The PDK used here is ASAP7 with modified .lib files: the timing, capacitance and power values were changed, while the .lef, .gds and wire RC files are unchanged. All results below are for the modified .lib, and differ from what the original PDK gives.

## config.mk

```make
export PLATFORM = asap7
export DESIGN_NAME = led_event_scheduler
export DESIGN_NICKNAME = d
export VERILOG_FILES = /design/src/rtl/led_event_scheduler.sv
export SDC_FILE = /design/constraint.sdc
export NUM_CORES = 1
export LEC_CHECK = 0
export ABC_AREA = 1
export BC_NLDM_LIB_FILES = /design/modified/asap7sc7p5t_AO_RVT_FF_nldm_211120.lib /design/modified/asap7sc7p5t_INVBUF_RVT_FF_nldm_220122.lib /design/modified/asap7sc7p5t_OA_RVT_FF_nldm_211120.lib /design/modified/asap7sc7p5t_SIMPLE_RVT_FF_nldm_211120.lib /design/modified/asap7sc7p5t_SEQ_RVT_FF_nldm_220123.lib
export BUFFER_PORTS_ARGS = -buffer_cell BUFx4_ASAP7_75t_R
export CAP_MARGIN = 20
export CORE_MARGIN = 1.2
export CORE_UTILIZATION = 55
export CORNER = BC
export CTS_BUF_LIST = BUFx4_ASAP7_75t_R BUFx8_ASAP7_75t_R
export DETAILED_ROUTE_END_ITERATION = 8
export HOLD_SLACK_MARGIN = 8.0
export PLACE_DENSITY = 0.78
export SLEW_MARGIN = 30
export SYNTH_ARGS = -nofsm -noshare
export SYNTH_HDL_FRONTEND = slang
export SYNTH_SLANG_ARGS = --single-unit
```

## constraint.sdc

```tcl
# times in ps, capacitances in fF
create_clock -name clk -period 290 [get_ports clk]
set_input_delay 43.5 -clock clk [delete_from_list [all_inputs] [get_ports clk]]
set_output_delay 43.5 -clock clk [all_outputs]
set_load 1 [all_outputs]
```

## src/rtl/led_event_scheduler.sv

```systemverilog
// led_event_scheduler
// Shares one LED_Animation engine between N_REQ event sources. Requests are
// latched into a pending vector and granted round-robin. Each grant fires a
// one-cycle trigger with the winner's index on sel. Further grants are then
// held off for the animation window plus a guard gap, because the engine
// gives no busy/done feedback of its own.
module led_event_scheduler #(
    parameter int N_REQ       = 4,
    parameter int ANIM_CYCLES = 50,
    parameter int GAP_CYCLES  = 2,
    parameter int SEL_W       = $clog2(N_REQ)
) (
    input  logic             clk,
    input  logic             reset,
    input  logic [N_REQ-1:0] req,
    input  logic             flush,
    output logic             active,
    output logic [SEL_W-1:0] sel,
    output logic             busy,
    output logic             done,
    output logic [N_REQ-1:0] pending
);

    // The counter only ever holds ANIM_CYCLES-1 or GAP_CYCLES-1 at most.
    localparam int CNT_MAX = (ANIM_CYCLES > GAP_CYCLES) ? ANIM_CYCLES : GAP_CYCLES;
    localparam int CNT_W   = (CNT_MAX > 1) ? $clog2(CNT_MAX) : 1;

    localparam logic [CNT_W-1:0] ANIM_LOAD = CNT_W'(ANIM_CYCLES - 1);
    localparam logic [CNT_W-1:0] GAP_LOAD  = (GAP_CYCLES > 0) ? CNT_W'(GAP_CYCLES - 1) : '0;
    localparam logic [SEL_W-1:0] LAST_IDX  = SEL_W'(N_REQ - 1);

    typedef enum logic [1:0] {
        IDLE = 2'd0,
        FIRE = 2'd1,
        WAIT = 2'd2,
        GAP  = 2'd3
    } state_t;

    state_t             state_q,   state_d;
    logic [N_REQ-1:0]   pending_q, pending_d;
    logic [SEL_W-1:0]   rr_ptr_q,  rr_ptr_d;
    logic [SEL_W-1:0]   sel_q,     sel_d;
    logic [CNT_W-1:0]   cnt_q,     cnt_d;
    logic               active_q,  active_d;
    logic               busy_q,    busy_d;
    logic               done_q,    done_d;

    logic               grant_found;
    logic [SEL_W-1:0]   grant_idx;
    logic [SEL_W-1:0]   scan_idx;
    logic [N_REQ-1:0]   grant_onehot;
    logic [SEL_W-1:0]   grant_next_ptr;

    // Round-robin search: first pending bit at or after rr_ptr, wrapping.
    always_comb begin
        grant_found = 1'b0;
        grant_idx   = '0;
        scan_idx    = '0;
        for (int i = 0; i < N_REQ; i++) begin
            scan_idx = SEL_W'((int'(rr_ptr_q) + i) % N_REQ);
            if (!grant_found && pending_q[scan_idx]) begin
                grant_found = 1'b1;
                grant_idx   = scan_idx;
            end
        end
        grant_onehot   = grant_found ? (N_REQ'(1) << grant_idx) : '0;
        grant_next_ptr = (grant_idx == LAST_IDX) ? '0 : grant_idx + SEL_W'(1);
    end

    // Next-state and registered-output logic; flush overrides everything but sel and rr_ptr.
    always_comb begin
        state_d   = state_q;
        pending_d = pending_q | req;
        rr_ptr_d  = rr_ptr_q;
        sel_d     = sel_q;
        cnt_d     = cnt_q;
        active_d  = 1'b0;
        done_d    = 1'b0;

        case (state_q)
            IDLE: begin
                if (grant_found) begin
                    pending_d = (pending_q & ~grant_onehot) | req;
                    sel_d     = grant_idx;
                    rr_ptr_d  = grant_next_ptr;
                    active_d  = 1'b1;
                    state_d   = FIRE;
                end
            end
            FIRE: begin
                cnt_d   = ANIM_LOAD;
                state_d = WAIT;
            end
            WAIT: begin
                if (cnt_q == '0) begin
                    done_d = 1'b1;
                    if (GAP_CYCLES > 0) begin
                        cnt_d   = GAP_LOAD;
                        state_d = GAP;
                    end else begin
                        state_d = IDLE;
                    end
                end else begin
                    cnt_d = cnt_q - CNT_W'(1);
                end
            end
            GAP: begin
                if (cnt_q == '0) begin
                    state_d = IDLE;
                end else begin
                    cnt_d = cnt_q - CNT_W'(1);
                end
            end
            default: begin
                state_d = IDLE;
            end
        endcase

        if (flush) begin
            pending_d = '0;
            state_d   = IDLE;
            cnt_d     = '0;
            active_d  = 1'b0;
            done_d    = 1'b0;
            sel_d     = sel_q;
            rr_ptr_d  = rr_ptr_q;
        end

        busy_d = (state_d != IDLE);
    end

    // State and output registers with synchronous reset taking priority.
    always_ff @(posedge clk) begin
        if (reset) begin
            state_q   <= IDLE;
            pending_q <= '0;
            rr_ptr_q  <= '0;
            sel_q     <= '0;
            cnt_q     <= '0;
            active_q  <= 1'b0;
            busy_q    <= 1'b0;
            done_q    <= 1'b0;
        end else begin
            state_q   <= state_d;
            pending_q <= pending_d;
            rr_ptr_q  <= rr_ptr_d;
            sel_q     <= sel_d;
            cnt_q     <= cnt_d;
            active_q  <= active_d;
            busy_q    <= busy_d;
            done_q    <= done_d;
        end
    end

    assign active  = active_q;
    assign sel     = sel_q;
    assign busy    = busy_q;
    assign done    = done_q;
    assign pending = pending_q;

endmodule

```

## asap7_excerpts/config.mk

```make
# From asap7/config.mk (excerpt)
# A value set with ?= is a default, which the design's own settings replace.
export DONT_USE_CELLS          = *x1p*_ASAP7* *xp*_ASAP7*
export DONT_USE_CELLS          += SDF* ICG*
export IO_PLACER_H             ?= M4
export IO_PLACER_V             ?= M5
export PLACE_DENSITY ?= 0.60
export MIN_ROUTING_LAYER       ?= M2
export MIN_CLK_ROUTING_LAYER   ?= M4
export MAX_ROUTING_LAYER       ?= M7
```

## asap7_excerpts/tech.lef

```lef
# From asap7/lef/asap7_tech_1x_201209.lef (excerpt)
LAYER M2
  TYPE ROUTING ;
  DIRECTION HORIZONTAL ;
  WIDTH 0.018 ;
  PITCH 0.045 0.036 ;
END M2
LAYER M3
  TYPE ROUTING ;
  DIRECTION VERTICAL ;
  PITCH 0.036 ;
  WIDTH 0.018 ;
END M3
LAYER M4
  TYPE ROUTING ;
  DIRECTION HORIZONTAL ;
  PITCH 0.048 ;
  WIDTH 0.024 ;
END M4
LAYER M5
  TYPE ROUTING ;
  DIRECTION VERTICAL ;
  PITCH 0.048 ;
  WIDTH 0.024 ;
END M5
LAYER M6
  TYPE ROUTING ;
  DIRECTION HORIZONTAL ;
  PITCH 0.064 ;
  WIDTH 0.032 ;
END M6
LAYER M7
  TYPE ROUTING ;
  DIRECTION VERTICAL ;
  PITCH 0.064 ;
  WIDTH 0.032 ;
  TYPE ROUTING ;
  DIRECTION VERTICAL ;
END M7
# From asap7/lef/asap7sc7p5t_28_R_1x_220121a.lef (excerpt)
SITE asap7sc7p5t
  CLASS CORE ;
  SIZE 0.054 BY 0.270 ;
END asap7sc7p5t
```

## asap7_excerpts/setRC.tcl

```tcl
# From asap7/setRC.tcl (excerpt)
# Resistance in kohm and capacitance in fF, per um of wire. Final timing uses extracted values instead.
set_layer_rc -layer M2 -resistance 4.62311E-02 -capacitance 1.84542E-01
set_layer_rc -layer M3 -resistance 3.63251E-02 -capacitance 1.53955E-01
set_layer_rc -layer M4 -resistance 2.03083E-02 -capacitance 1.89434E-01
set_layer_rc -layer M5 -resistance 1.93005E-02 -capacitance 1.71593E-01
set_layer_rc -layer M6 -resistance 1.18619E-02 -capacitance 1.76146E-01
set_layer_rc -layer M7 -resistance 1.25311E-02 -capacitance 1.47030E-01
set_wire_rc -signal -resistance 3.23151E-02 -capacitance 1.73323E-01
set_wire_rc -clock -resistance 5.13971E-02 -capacitance 1.44549E-01
```

## asap7_excerpts/modified/cells.lib

```liberty
/* Modified .lib (not the original ASAP7 values) */
/* An excerpt, not the whole library; the values are the modified ones that the flow read. It holds,
   for a selection of cell families, the type with the most instances after synthesis of run 1. It
   also covers part of the worst setup path after synthesis of run 1. Some of that path's arcs have
   their delay table, with only the index points near the path's slews and loads. Of an arc's
   conditions, only those that set its delay on the path are kept. The other tables are samples, cut
   to their first index points. Units and nominal conditions, the same in each file, are given once.
   Other cells, attributes and tables are omitted. */
/* /design/modified/asap7sc7p5t_AO_RVT_FF_nldm_211120.lib (modified) */
library (asap7sc7p5t_AO_RVT_FF_nldm_211120) {
  delay_model : table_lookup;
  capacitive_load_unit (1,ff);
  leakage_power_unit : "1pW";
  time_unit : "1ps";
  voltage_unit : "1V";
  nom_voltage : 0.77;
  lu_table_template (delay_template_7x7_x1) {
    variable_1 : input_net_transition;
    variable_2 : total_output_net_capacitance;
  }
  cell (AOI21x1_ASAP7_75t_R) {
    area : 0.11664;
    leakage_power () {
      value : 48.4756;
    }
    pin (Y) {
      direction : output;
      function : "(!A1 * !B) + (!A2 * !B)";
      timing () {
        related_pin : "A1";
        timing_sense : negative_unate;
        timing_type : combinational;
        cell_rise (delay_template_7x7_x1) {
          index_1 ("5, 10");
          index_2 ("0.36, 0.72, 1.44");
          values ( \
            "9.36998, 10.9969, 14.0966", \
            "10.8461, 12.6547, 15.8082" \
          );
        }
      }
    }
    pin (A1) {
      direction : input;
      capacitance : 1.23979;
    }
    pin (A2) {
      direction : input;
      capacitance : 1.08977;
    }
    pin (B) {
      direction : input;
      capacitance : 1.24162;
    }
  }
}
/* /design/modified/asap7sc7p5t_INVBUF_RVT_FF_nldm_220122.lib (modified) */
library (asap7sc7p5t_INVBUF_RVT_FF_nldm_211120) {
  lu_table_template (delay_template_7x7_x1) {
    variable_1 : input_net_transition;
    variable_2 : total_output_net_capacitance;
  }
  power_lut_template (power_template_7x7_x1) {
    variable_1 : input_transition_time;
    variable_2 : total_output_net_capacitance;
  }
  cell (BUFx12f_ASAP7_75t_R) {
    area : 0.26244;
    leakage_power () {
      value : 281.804;
    }
    pin (Y) {
      direction : output;
      function : "A";
      timing () {
        related_pin : "A";
        timing_sense : positive_unate;
        timing_type : combinational;
        cell_rise (delay_template_7x7_x1) {
          index_1 ("20, 40, 80, 160");
          index_2 ("11.52, 23.04");
          values ( \
            "28.248, 33.4091", \
            "33.7539, 39.0021", \
            "40.9483, 46.2699", \
            "49.9723, 55.6" \
          );
        }
      }
    }
    pin (A) {
      direction : input;
      capacitance : 2.73184;
    }
  }
  cell (INVx1_ASAP7_75t_R) {
    area : 0.04374;
    leakage_power () {
      value : 21.5267;
    }
    pin (Y) {
      direction : output;
      function : "!A";
      internal_power () {
        related_pin : "A";
        rise_power (power_template_7x7_x1) {
          index_1 ("5, 10, 20");
          index_2 ("0.72, 1.44, 2.88");
          values ( \
            "0.310667, 0.319958, 0.327582", \
            "0.299119, 0.304711, 0.31037", \
            "0.303153, 0.305338, 0.30716" \
          );
        }
      }
    }
    pin (A) {
      direction : input;
      capacitance : 0.875156;
    }
  }
  cell (INVx2_ASAP7_75t_R) {
    area : 0.05832;
    pin (Y) {
      direction : output;
      function : "!A";
      timing () {
        related_pin : "A";
        timing_sense : negative_unate;
        timing_type : combinational;
        cell_rise (delay_template_7x7_x1) {
          index_1 ("10, 20, 40, 80");
          index_2 ("1.44, 2.88");
          values ( \
            "6.52855, 8.87044", \
            "8.58931, 11.7134", \
            "11.4171, 15.5491", \
            "15.3322, 20.9708" \
          );
        }
      }
    }
    pin (A) {
      direction : input;
      capacitance : 1.69018;
    }
  }
}
/* /design/modified/asap7sc7p5t_OA_RVT_FF_nldm_211120.lib (modified) */
library (asap7sc7p5t_OA_RVT_FF_nldm_211120) {
  lu_table_template (delay_template_7x7_x1) {
    variable_1 : input_net_transition;
    variable_2 : total_output_net_capacitance;
  }
  cell (OAI21x1_ASAP7_75t_R) {
    area : 0.11664;
    leakage_power () {
      value : 90.6589;
    }
    pin (Y) {
      direction : output;
      function : "(!A1 * !A2) + (!B)";
      timing () {
        related_pin : "B";
        timing_sense : negative_unate;
        timing_type : combinational;
        when : "(!A1 * A2)";
        cell_fall (delay_template_7x7_x1) {
          index_1 ("10, 20, 40, 80");
          index_2 ("0.72, 1.44, 2.88");
          values ( \
            "9.80798, 11.8027, 15.4951", \
            "12.1841, 14.791, 19.1941", \
            "15.2526, 18.6559, 24.3899", \
            "19.1467, 23.3986, 31.009" \
          );
        }
      }
    }
    pin (A1) {
      direction : input;
      capacitance : 1.59858;
    }
    pin (A2) {
      direction : input;
      capacitance : 1.39181;
    }
    pin (B) {
      direction : input;
      capacitance : 1.77877;
    }
  }
}
/* /design/modified/asap7sc7p5t_SIMPLE_RVT_FF_nldm_211120.lib (modified) */
library (asap7sc7p5t_SIMPLE_RVT_FF_nldm_250407) {
  lu_table_template (delay_template_7x7) {
    variable_1 : input_net_transition;
    variable_2 : total_output_net_capacitance;
  }
  power_lut_template (power_template_7x7) {
    variable_1 : input_transition_time;
    variable_2 : total_output_net_capacitance;
  }
  cell (NAND2x1_ASAP7_75t_R) {
    area : 0.08748;
    cell_leakage_power : 44.5439;
    leakage_power () {
      value : 44.5439;
    }
    pin (Y) {
      direction : output;
      function : "(!A) + (!B)";
      timing () {
        related_pin : "B";
        timing_sense : negative_unate;
        timing_type : combinational;
        cell_fall (delay_template_7x7) {
          index_1 ("10, 20");
          index_2 ("0.72, 1.44, 2.88, 5.76");
          values ( \
            "6.64962, 8.61013, 11.841, 18.0989", \
            "8.05332, 10.6558, 14.7915, 21.3736" \
          );
        }
      }
      internal_power () {
        related_pin : "B";
        rise_power (power_template_7x7) {
          index_1 ("5, 10");
          index_2 ("0.72, 1.44, 2.88");
          values ( \
            "0.416977, 0.455891, 0.491496", \
            "0.380308, 0.414069, 0.453339" \
          );
        }
      }
    }
    pin (A) {
      direction : input;
      capacitance : 1.07898;
    }
    pin (B) {
      direction : input;
      capacitance : 1.08055;
    }
  }
  cell (NOR2x1_ASAP7_75t_R) {
    area : 0.08748;
    cell_leakage_power : 32.5698;
    leakage_power () {
      value : 32.5698;
    }
    pin (Y) {
      direction : output;
      function : "(!A * !B)";
      timing () {
        related_pin : "A";
        timing_sense : negative_unate;
        timing_type : combinational;
        cell_rise (delay_template_7x7) {
          index_1 ("5, 10");
          index_2 ("0.72, 1.44, 2.88");
          values ( \
            "12.2187, 15.6206, 22.2742", \
            "14.4134, 17.9239, 24.6108" \
          );
        }
      }
    }
    pin (A) {
      direction : input;
      capacitance : 1.19838;
    }
    pin (B) {
      direction : input;
      capacitance : 1.21461;
    }
  }
  cell (OR4x1_ASAP7_75t_R) {
    area : 0.10206;
    cell_leakage_power : 61.4611;
    leakage_power () {
      value : 61.4611;
    }
    pin (Y) {
      direction : output;
      function : "(A) + (B) + (C) + (D)";
      timing () {
        related_pin : "A";
        timing_sense : positive_unate;
        timing_type : combinational;
        cell_rise (delay_template_7x7) {
          index_1 ("5, 10, 20");
          index_2 ("0.72, 1.44");
          values ( \
            "13.996, 16.8859", \
            "15.9958, 18.8891", \
            "18.7525, 21.7035" \
          );
        }
      }
    }
    pin (A) {
      direction : input;
      capacitance : 0.827732;
    }
    pin (B) {
      direction : input;
      capacitance : 0.773193;
    }
    pin (C) {
      direction : input;
      capacitance : 0.771541;
    }
    pin (D) {
      direction : input;
      capacitance : 0.794358;
    }
  }
  cell (XOR2x1_ASAP7_75t_R) {
    area : 0.17496;
    cell_leakage_power : 141.269;
    leakage_power () {
      value : 141.269;
    }
    pin (Y) {
      direction : output;
      function : "(A * !B) + (!A * B)";
      timing () {
        related_pin : "A";
        timing_sense : non_unate;
        timing_type : combinational;
        cell_rise (delay_template_7x7) {
          index_1 ("5, 10");
          index_2 ("0.72, 1.44, 2.88");
          values ( \
            "10.4786, 13.0218, 17.9432", \
            "11.9381, 14.4929, 19.4521" \
          );
        }
      }
    }
    pin (A) {
      direction : input;
      capacitance : 2.32962;
    }
    pin (B) {
      direction : input;
      capacitance : 2.32478;
    }
  }
}
/* /design/modified/asap7sc7p5t_SEQ_RVT_FF_nldm_220123.lib (modified) */
library (asap7sc7p5t_SEQ_RVT_FF_nldm_220123) {
  lu_table_template (delay_template_7x7) {
    variable_1 : input_net_transition;
    variable_2 : total_output_net_capacitance;
  }
  power_lut_template (passive_power_template_7x1) {
    variable_1 : input_transition_time;
  }
  cell (DFFHQNx1_ASAP7_75t_R) {
    area : 0.2916;
    leakage_power () {
      value : 111.517;
    }
    pin (QN) {
      direction : output;
      function : "IQN";
      timing () {
        related_pin : "CLK";
        timing_sense : non_unate;
        timing_type : rising_edge;
        cell_rise (delay_template_7x7) {
          index_1 ("5, 10");
          index_2 ("1.44, 2.88");
          values ( \
            "63.4174, 72.7313", \
            "66.039, 75.3635" \
          );
        }
      }
    }
    pin (CLK) {
      direction : input;
      capacitance : 0.751694;
      internal_power () {
        when : "(!D * !QN)";
        fall_power (passive_power_template_7x1) {
          index_1 ("5, 10");
          values ( \
            "0.846728, 0.839893" \
          );
        }
      }
    }
    pin (D) {
      direction : input;
      capacitance : 0.894744;
    }
    ff (IQN,IQNN) {
      clocked_on : "CLK";
      next_state : "!D";
    }
  }
}
```

The following results are with the modified .lib, not the original.
Cells and area after synthesis of run 1, for the excerpt's cell types
- cells by type (cell ; count ; total area (sq um)):
    NAND2x1 ; 46 ; 4.024
    INVx1 ; 44 ; 1.925
    DFFHQNx1 ; 19 ; 5.540
    AOI21x1 ; 11 ; 1.283
    OAI21x1 ; 5 ; 0.583
    NOR2x1 ; 3 ; 0.262
    OR4x1 ; 2 ; 0.204
    INVx2 ; 2 ; 0.117
    BUFx12f ; 1 ; 0.262
    XOR2x1 ; 1 ; 0.175
    other types (15) ; 45 ; 5.919
    all cells ; 179 ; 20.295

Worst setup path after synthesis of run 1, arc by arc
No wires, ideal clock.
- path kind: register to register
- launch clock arrival: 0.0 ps
- arcs (cell ; pins ; edges ; input slew (ps) ; load capacitance (fF) ; arc delay (ps)):
    DFFHQNx1 ; CLK -> QN ; rise -> rise ; 0.0 ; 2.73 ; 69.1
    BUFx12f ; A -> Y ; rise -> rise ; 42.8 ; 16.51 ; 36.5
    INVx8 ; A -> Y ; rise -> fall ; 22.7 ; 9.03 ; 9.8
    NAND2x1 ; B -> Y ; fall -> rise ; 11.9 ; 2.50 ; 14.4
    NAND3x1 ; A -> Y ; rise -> fall ; 27.3 ; 4.24 ; 19.4
    NAND2x1 ; A -> Y ; fall -> rise ; 29.1 ; 0.88 ; 15.8
    INVx1 ; A -> Y ; rise -> fall ; 16.7 ; 3.45 ; 15.3
    NAND2x1 ; B -> Y ; fall -> rise ; 20.9 ; 1.08 ; 12.4
    NAND2x1 ; B -> Y ; rise -> fall ; 16.0 ; 1.58 ; 10.2
    OAI21x1 ; A1 -> Y ; fall -> rise ; 13.2 ; 3.03 ; 20.4
    INVx1 ; A -> Y ; rise -> fall ; 32.3 ; 2.42 ; 16.0
    NAND2x1 ; B -> Y ; fall -> rise ; 19.8 ; 2.87 ; 18.4
    OAI21x1 ; B -> Y ; rise -> fall ; 24.5 ; 1.69 ; 16.5
    INVx2 ; A -> Y ; fall -> rise ; 20.2 ; 0.89 ; 7.4
- arrival time: 281.6 ps
- required time: 263.9 ps
- setup slack: -17.8 ps

The following results are with the modified .lib, not the original.
==> metrics, run 1 <==
run status=finished, violations left; failing checks=setup timing; WHS Endpoint=sel[0]; IO buf count=15; total CTS buffers=3; worst slew pin tran=69.7 ps; H-tree lvl count=1; HPWL Detailed=271 um; M4 wire len=11 um; WL final=315 um; Starting Density=0.597; XOR/XNOR share of the synthesized area=0.0165; critical-path cell list=BUFx6f > XOR2x1 > NAND2x2 > NAND2x2 > OR2x6 > NAND3x2 > NAND2x2 > NAND2x1 > NAND2x1 > AOI21x1; Vias per Instance=4.99; syn_nets=186; number of diodes=0; top cells by area, synth=DFFHQNx1, NAND2x1, INVx1, NAND2x2, NAND3x1; kind of critical path=reg2reg; largest family of logic cells by synthesized area=simple AND/OR/NAND/NOR gates; DR WL M3=174 um; vias in the first global route=1383; gr usage total=0.0598; nature of the critical path endpoint=register; IO Count=16; cell count of the worst hold path=3; Rows=21; P per Cell Area=28300 nW/um2; wire length on M2=116 um; crit-path max cell delay=72 ps; fin crit period=310 ps; unrepaired setup endpoints after global routing=true; Hold Crit Class=in2reg; Clk network pwr share=0.117; drt drc=0; Core Area=34.0 um2; most used cell, CP=NAND2x2; fill cell count=165; final setup vio count=8; clk_skew=3.02 ps; Synth top area share=0.273; clk sink count=19; share of cells above drive strength 1=0.398; Syn Std Cell Area=20.3 um2; Critical Path Fanout Max=8; Area Growth Syn to Fin=31.1%; most frequent cell after synthesis=NAND2x1; Initial DRC Count=9; CP max-delay cell=DFFHQNx1; adder-cell area share of the yosys netlist=0; Sw Share=0.392; Final Max Tran Viols=0; worst vdd ir=8020 uV; Synth Warn #=1; fraction of registers with async set/reset=0; worst setup margin=-20.2 ps; total power=0.753 mW; CTS tree=done; antenna viol nets, final=0; worst hold start=reset; total grt overflow=0; Clock transition at path regs=31 ps; P_int=0.458 mW; CP Launch Type=register; syn avg cell area=0.113 um2; first-pass GRT wire length=548 um; die height=8.47 um; capture point of the worst reg-to-reg path=pending[0]; pin count of the biggest net entering global routing=11; reg-to-reg startpoint=rr_ptr_q[0]; CP required=341 ps; final hold vios=0; Nets=234; Leak Pwr=12.1 nW; max_cap viols=0; routed len/inst=1.18 um; Post-Layout Cell Count=268; Clock Path Buffers=2; sequential share of the synthesized area=0.273; Top FF cell, synth=DFFHQNx1; Max Fclk=3220 MHz; clock tree root driver cell=BUFx4; WP data arrival=361 ps; Synth Instances=179; Worst slew margin=0.782; cell taking the most area after synthesis=DFFHQNx1; dpl cells=256; Comb power frac=0.679; worst-skew pair later-pin latency=66 ps; 1st-pass router iterations=2; synth unique cells=25; Vias=1336; Die X-Extent=8.47 um; P_sw=0.295 mW; reg2reg path depth=10; top cells by count, synth=NAND2x1, INVx1, DFFHQNx1, NAND2x2, AOI21x1; #FFs+latches synth=19; Final period util=1.07; gpl congestion=0.487; Simple-Gate Fraction of Synth Area=0.430; Reg power frac=0.204; die area=71.8 um2; r2r setup slk=-20 ps; post-synthesis compound-gate area fraction=0.138
state kept, by name (all words and copies together), names as in the netlist:
| register | count |
|---|---|
| active | 1 |
| rr_ptr_q | 2 |
| cnt_q | 6 |
| state_q | 2 |
| done | 1 |
| sel | 2 |
| busy | 1 |
| pending | 4 |
how the worst max path moves through the flow:
stage	cells after the start	to	slack [ps]	from
global route	13	pending[1]	-33	rr_ptr_q[0]
CTS	10	pending[1]	-19	rr_ptr_q[0]
finish	10	pending[0]	-20	rr_ptr_q[0]
detailed placement	12	rr_ptr_q[0]	-21	rr_ptr_q[1]
global placement	12	rr_ptr_q[0]	-20	rr_ptr_q[1]
floorplan	14	rr_ptr_q[0]	-14	rr_ptr_q[0]
metal layers:
metal | vias to the layer above | GRT usage | part of all wire
M3 | 32 | 0.135 | 0.55
M4 | 14 | 0.0154 | 0.035
M5 | 0 | 0.0216 | 0.038
M7 | - | 0 | 0
M2 | 674 | 0.117 | 0.37
M6 | 0 | 0 | 0
M1 | 616 | - | -
worst max-delay path, delay by kind of cell (launching register included):
kind	cells	cell delay (ps)
buf+inv	1	39
compound gates	1	15
xor+xnor	1	35
flops	1	72
simple gates	7	130
placed cells by master (no fill, tap or decap), types with 2 or more instances in the layout:
master	synthesis	final
AO21x1	9	8
AOI21x1	11	11
BUFx2	0	5
BUFx3	1	22
BUFx4	0	18
BUFx6f	0	4
DFFHQNx1	19	18
INVx1	44	41
INVx2	2	6
INVx4	2	2
NAND2x1	46	36
NAND2x2	12	22
NAND3x1	10	9
NAND3x2	1	2
NOR2x1	3	3
OAI21x1	5	5
OR2x2	2	2
OR4x1	2	2
kinds of logic after synthesis:
group | count (synthesis)
AOI/OAI and AO/OA | 26
buffers and inverters | 53
xor gates and xnor gates | 2
DFF | 19
and+or+nand+nor | 79
power groups by stage:
stage	clock, mW	combinational (mW)	sequential, mW
5_1_grt	0.0919	0.530	0.155
6_report	0.0881	0.511	0.153
4_1_cts	0.0891	0.485	0.154
2_1_floorplan	0	0.374	0.154
3_3_place_gp	0	0.471	0.157
3_5_place_dp	0	0.474	0.158
cell type report:
cell class | count | area, um2 | area share
clock buffers | 3 | 0.306 | 0.0115
clock inverters | 1 | 0.0437 | 0.00164
inverters | 50 | 2.49 | 0.0937
multi-input cells | 107 | 12.6 | 0.473
flip-flops and latches | 19 | 5.55 | 0.209
well taps | 42 | 1.22 | 0.0460
repair buffers | 46 | 4.40 | 0.165
through the flow:
stage | area (um2) | setup TNS [ps] | hold WS, ps | util | setup slack, ps
6_report | 26.6 | -132 | 17.8 | 0.783 | -20.2
5_1_grt | 26.6 | -239 | 16.9 | 0.783 | -32.8
4_1_cts | 25.9 | -123 | 17.2 | 0.763 | -19.0
3_5_place_dp | 25.0 | -108 | 72.0 | 0.737 | -21.4
3_3_place_gp | 25.0 | -104 | 71.8 | 0.737 | -19.8
2_1_floorplan | 20.6 | -46.3 | 35.0 | - | -14.2
timing repair:
item	4_1_cts	5_1_grt
setup endpoints to repair	9	14
pin swaps	1	6
hold endpoints to repair	5	0
gates resized for setup	3	10
hold buffers	5	0
setup buffers	1	2
Note: power is estimated with default switching activity, not from simulation.
==> inputs of run 2 (changes only) <==
--- a/config.mk
+++ b/config.mk
@@ -10,12 +10,11 @@
 export BUFFER_PORTS_ARGS = -buffer_cell BUFx4_ASAP7_75t_R
 export CAP_MARGIN = 20
 export CORE_MARGIN = 1.2
-export CORE_UTILIZATION = 55
+export CORE_UTILIZATION = 53
 export CORNER = BC
-export CTS_BUF_LIST = BUFx4_ASAP7_75t_R BUFx8_ASAP7_75t_R
 export DETAILED_ROUTE_END_ITERATION = 8
-export HOLD_SLACK_MARGIN = 8.0
-export PLACE_DENSITY = 0.78
+export HOLD_SLACK_MARGIN = 10.0
+export PLACE_DENSITY = 0.75
 export SLEW_MARGIN = 30
 export SYNTH_ARGS = -nofsm -noshare
 export SYNTH_HDL_FRONTEND = slang
The following results are with the modified .lib, not the original.
==> metrics, run 2 (synthesis results as in run 1) <==
Hold Crit Class=in2reg; 1st-pass router iterations=2; worst-skew pair later-pin latency=62 ps; Core Area=36.2 um2; GR Layer Usage M4=0.0136; Critical Path Fanout Max=8; Sw Share=0.400; routed len/inst=1.16 um; final hold vios=0; IO buf count=15; vias in the first global route=1490; r2r setup slk=-26 ps; Worst slew margin=0.777; WP data arrival=361 ps; total CTS buffers=3; Layout Utilization=0.735; clock tree root driver cell=BUFx2; fill cell count=187; CP max-delay cell=DFFHQNx1; wire length on M2=109 um; Final period util=1.09; dpl ws=-19.5 ps; hold_ws=16.7 ps; gpl congestion=0.469; M4 wire len=14 um; crit-path max cell delay=80 ps; fin crit period=316 ps; GR Layer Usage M3=0.138; DR WL M3=178 um; M2 Usage GRT=0.106; pin count of the biggest net entering global routing=12; Max Fclk=3170 MHz; kind of critical path=reg2reg; most common cell after layout, fill and taps aside=INVx1; IO Count=16; clk sink count=19; Leak Pwr=12.1 nW; Area Growth Syn to Fin=31.3%; drt drc=0; clk_skew=5.56 ps; Starting Density=0.560; nature of the critical path endpoint=register; CP required=336 ps; share of cells above drive strength 1=0.411; WHS Endpoint=sel[0]; Initial DRC Count=7; max FFs per register=6; most used cell, CP=NAND2x2; critical-path cell list=BUFx6f > INVx8 > NAND2x2 > NAND2x2 > NAND2x2 > INVx2 > NAND2x2 > OR2x6 > NAND2x2 > NAND3x1 > INVx1 > NAND2x1 > NAND2x1 > AOI21x1; die height=8.59 um; capture point of the worst reg-to-reg path=pending[1]; failing checks=setup timing; Final Max Tran Viols=0; first-pass GRT wire length=579 um; CP Launch Type=register; die area=73.8 um2; CP Buf/Inv Count=4; Comb power frac=0.696; max_cap viols=0; Die X-Extent=8.59 um; total grt overflow=0; reg-to-reg startpoint=rr_ptr_q[0]; P_int=0.453 mW; Vias per Instance=5.07; Biggest register=cnt_q; P per Cell Area=28300 nW/um2; WL final=311 um; Clk network pwr share=0.100; most frequent cells in the layout=INVx1, NAND2x1, NAND2x2; antenna viol nets, final=0; Rows=22; total power=0.754 mW; HPWL Detailed=278 um; number of diodes=0; Vias=1358; Clock Path Buffers=2; worst setup margin=-25.8 ps; reg2reg path depth=14; Clock transition at path regs=53 ps; worst slew pin tran=71.4 ps; cell count of the worst hold path=3; P_sw=0.301 mW; CP top delay family=simple AND/OR/NAND/NOR gates; unrepaired setup endpoints after global routing=true; worst vdd ir=9410 uV; final setup vio count=8; Most Crowded Layer GR=M3; Reg power frac=0.204; worst hold start=reset; Nets=232; H-tree lvl count=1; CTS tree=done; run status=finished, violations left; gr usage total=0.0576
## run 2: cell count changes in the layout (fill, tap and decap cells not counted), sizes merged
cell	before	now
BUF	49	47
## run 2: worst max path at each step
stage	startpoint	end	slack [ps]	depth (start not counted)
3_3_place_gp	rr_ptr_q[0]	rr_ptr_q[0]	-15	13
5_1_grt	rr_ptr_q[0]	pending[1]	-38	14
6_report	rr_ptr_q[0]	pending[1]	-26	14
3_5_place_dp	rr_ptr_q[0]	rr_ptr_q[0]	-19	13
4_1_cts	rr_ptr_q[0]	pending[0]	-28	11
2_1_floorplan	rr_ptr_q[0]	rr_ptr_q[0]	-14	14
## run 2: worst min-delay path, stage by stage
cell,delay [ps]
BUFx2,16
BUFx4,32
AOI21x1,14
## run 2: timing repair
action,4_1_cts,5_1_grt
pin swaps,4,17
gates resized for setup,8,8
setup buffers,1,2
setup endpoints to repair,12,15
endpoints found under the hold margin,5,0
hold buffers,5,0
## run 2: layout make-up
cell class | instances | area, um2 | area share
multi-input combinational | 107 | 12.7 | 0.477
sequential | 19 | 5.55 | 0.208
timing repair buffer | 44 | 4.29 | 0.161
inverter | 50 | 2.52 | 0.0946
tap | 44 | 1.28 | 0.0481
clock buffer | 3 | 0.219 | 0.00821
clock inverter | 1 | 0.0729 | 0.00274
## run 2: routing by layer
layer | share of wire | up-vias
M7 | 0 | -
M6 | 0 | 0
M5 | 0.029 | 0
M4 | 0.045 | 14
M3 | 0.57 | 37
M2 | 0.35 | 696
M1 | - | 611
## run 2: power by group through the flow
| stage | clock [mW] | sequential, mW | combinational (mW) |
|---|---|---|---|
| after detailed placement | 0 | 0.157 | 0.475 |
| after floorplan | 0 | 0.154 | 0.374 |
| final | 0.0752 | 0.154 | 0.525 |
| after CTS | 0.0760 | 0.153 | 0.494 |
| after global placement | 0 | 0.156 | 0.471 |
| after global routing | 0.0787 | 0.155 | 0.545 |
## run 2: per-stage QoR
step,setup TNS (ps),instances,cell area [um2]
final,-166,268,26.7
after global routing,-267,268,26.7
after CTS,-164,266,26.0
after detailed placement,-92.4,256,25.0
after global placement,-64.8,256,25.0
after floorplan,-46.3,179,20.6
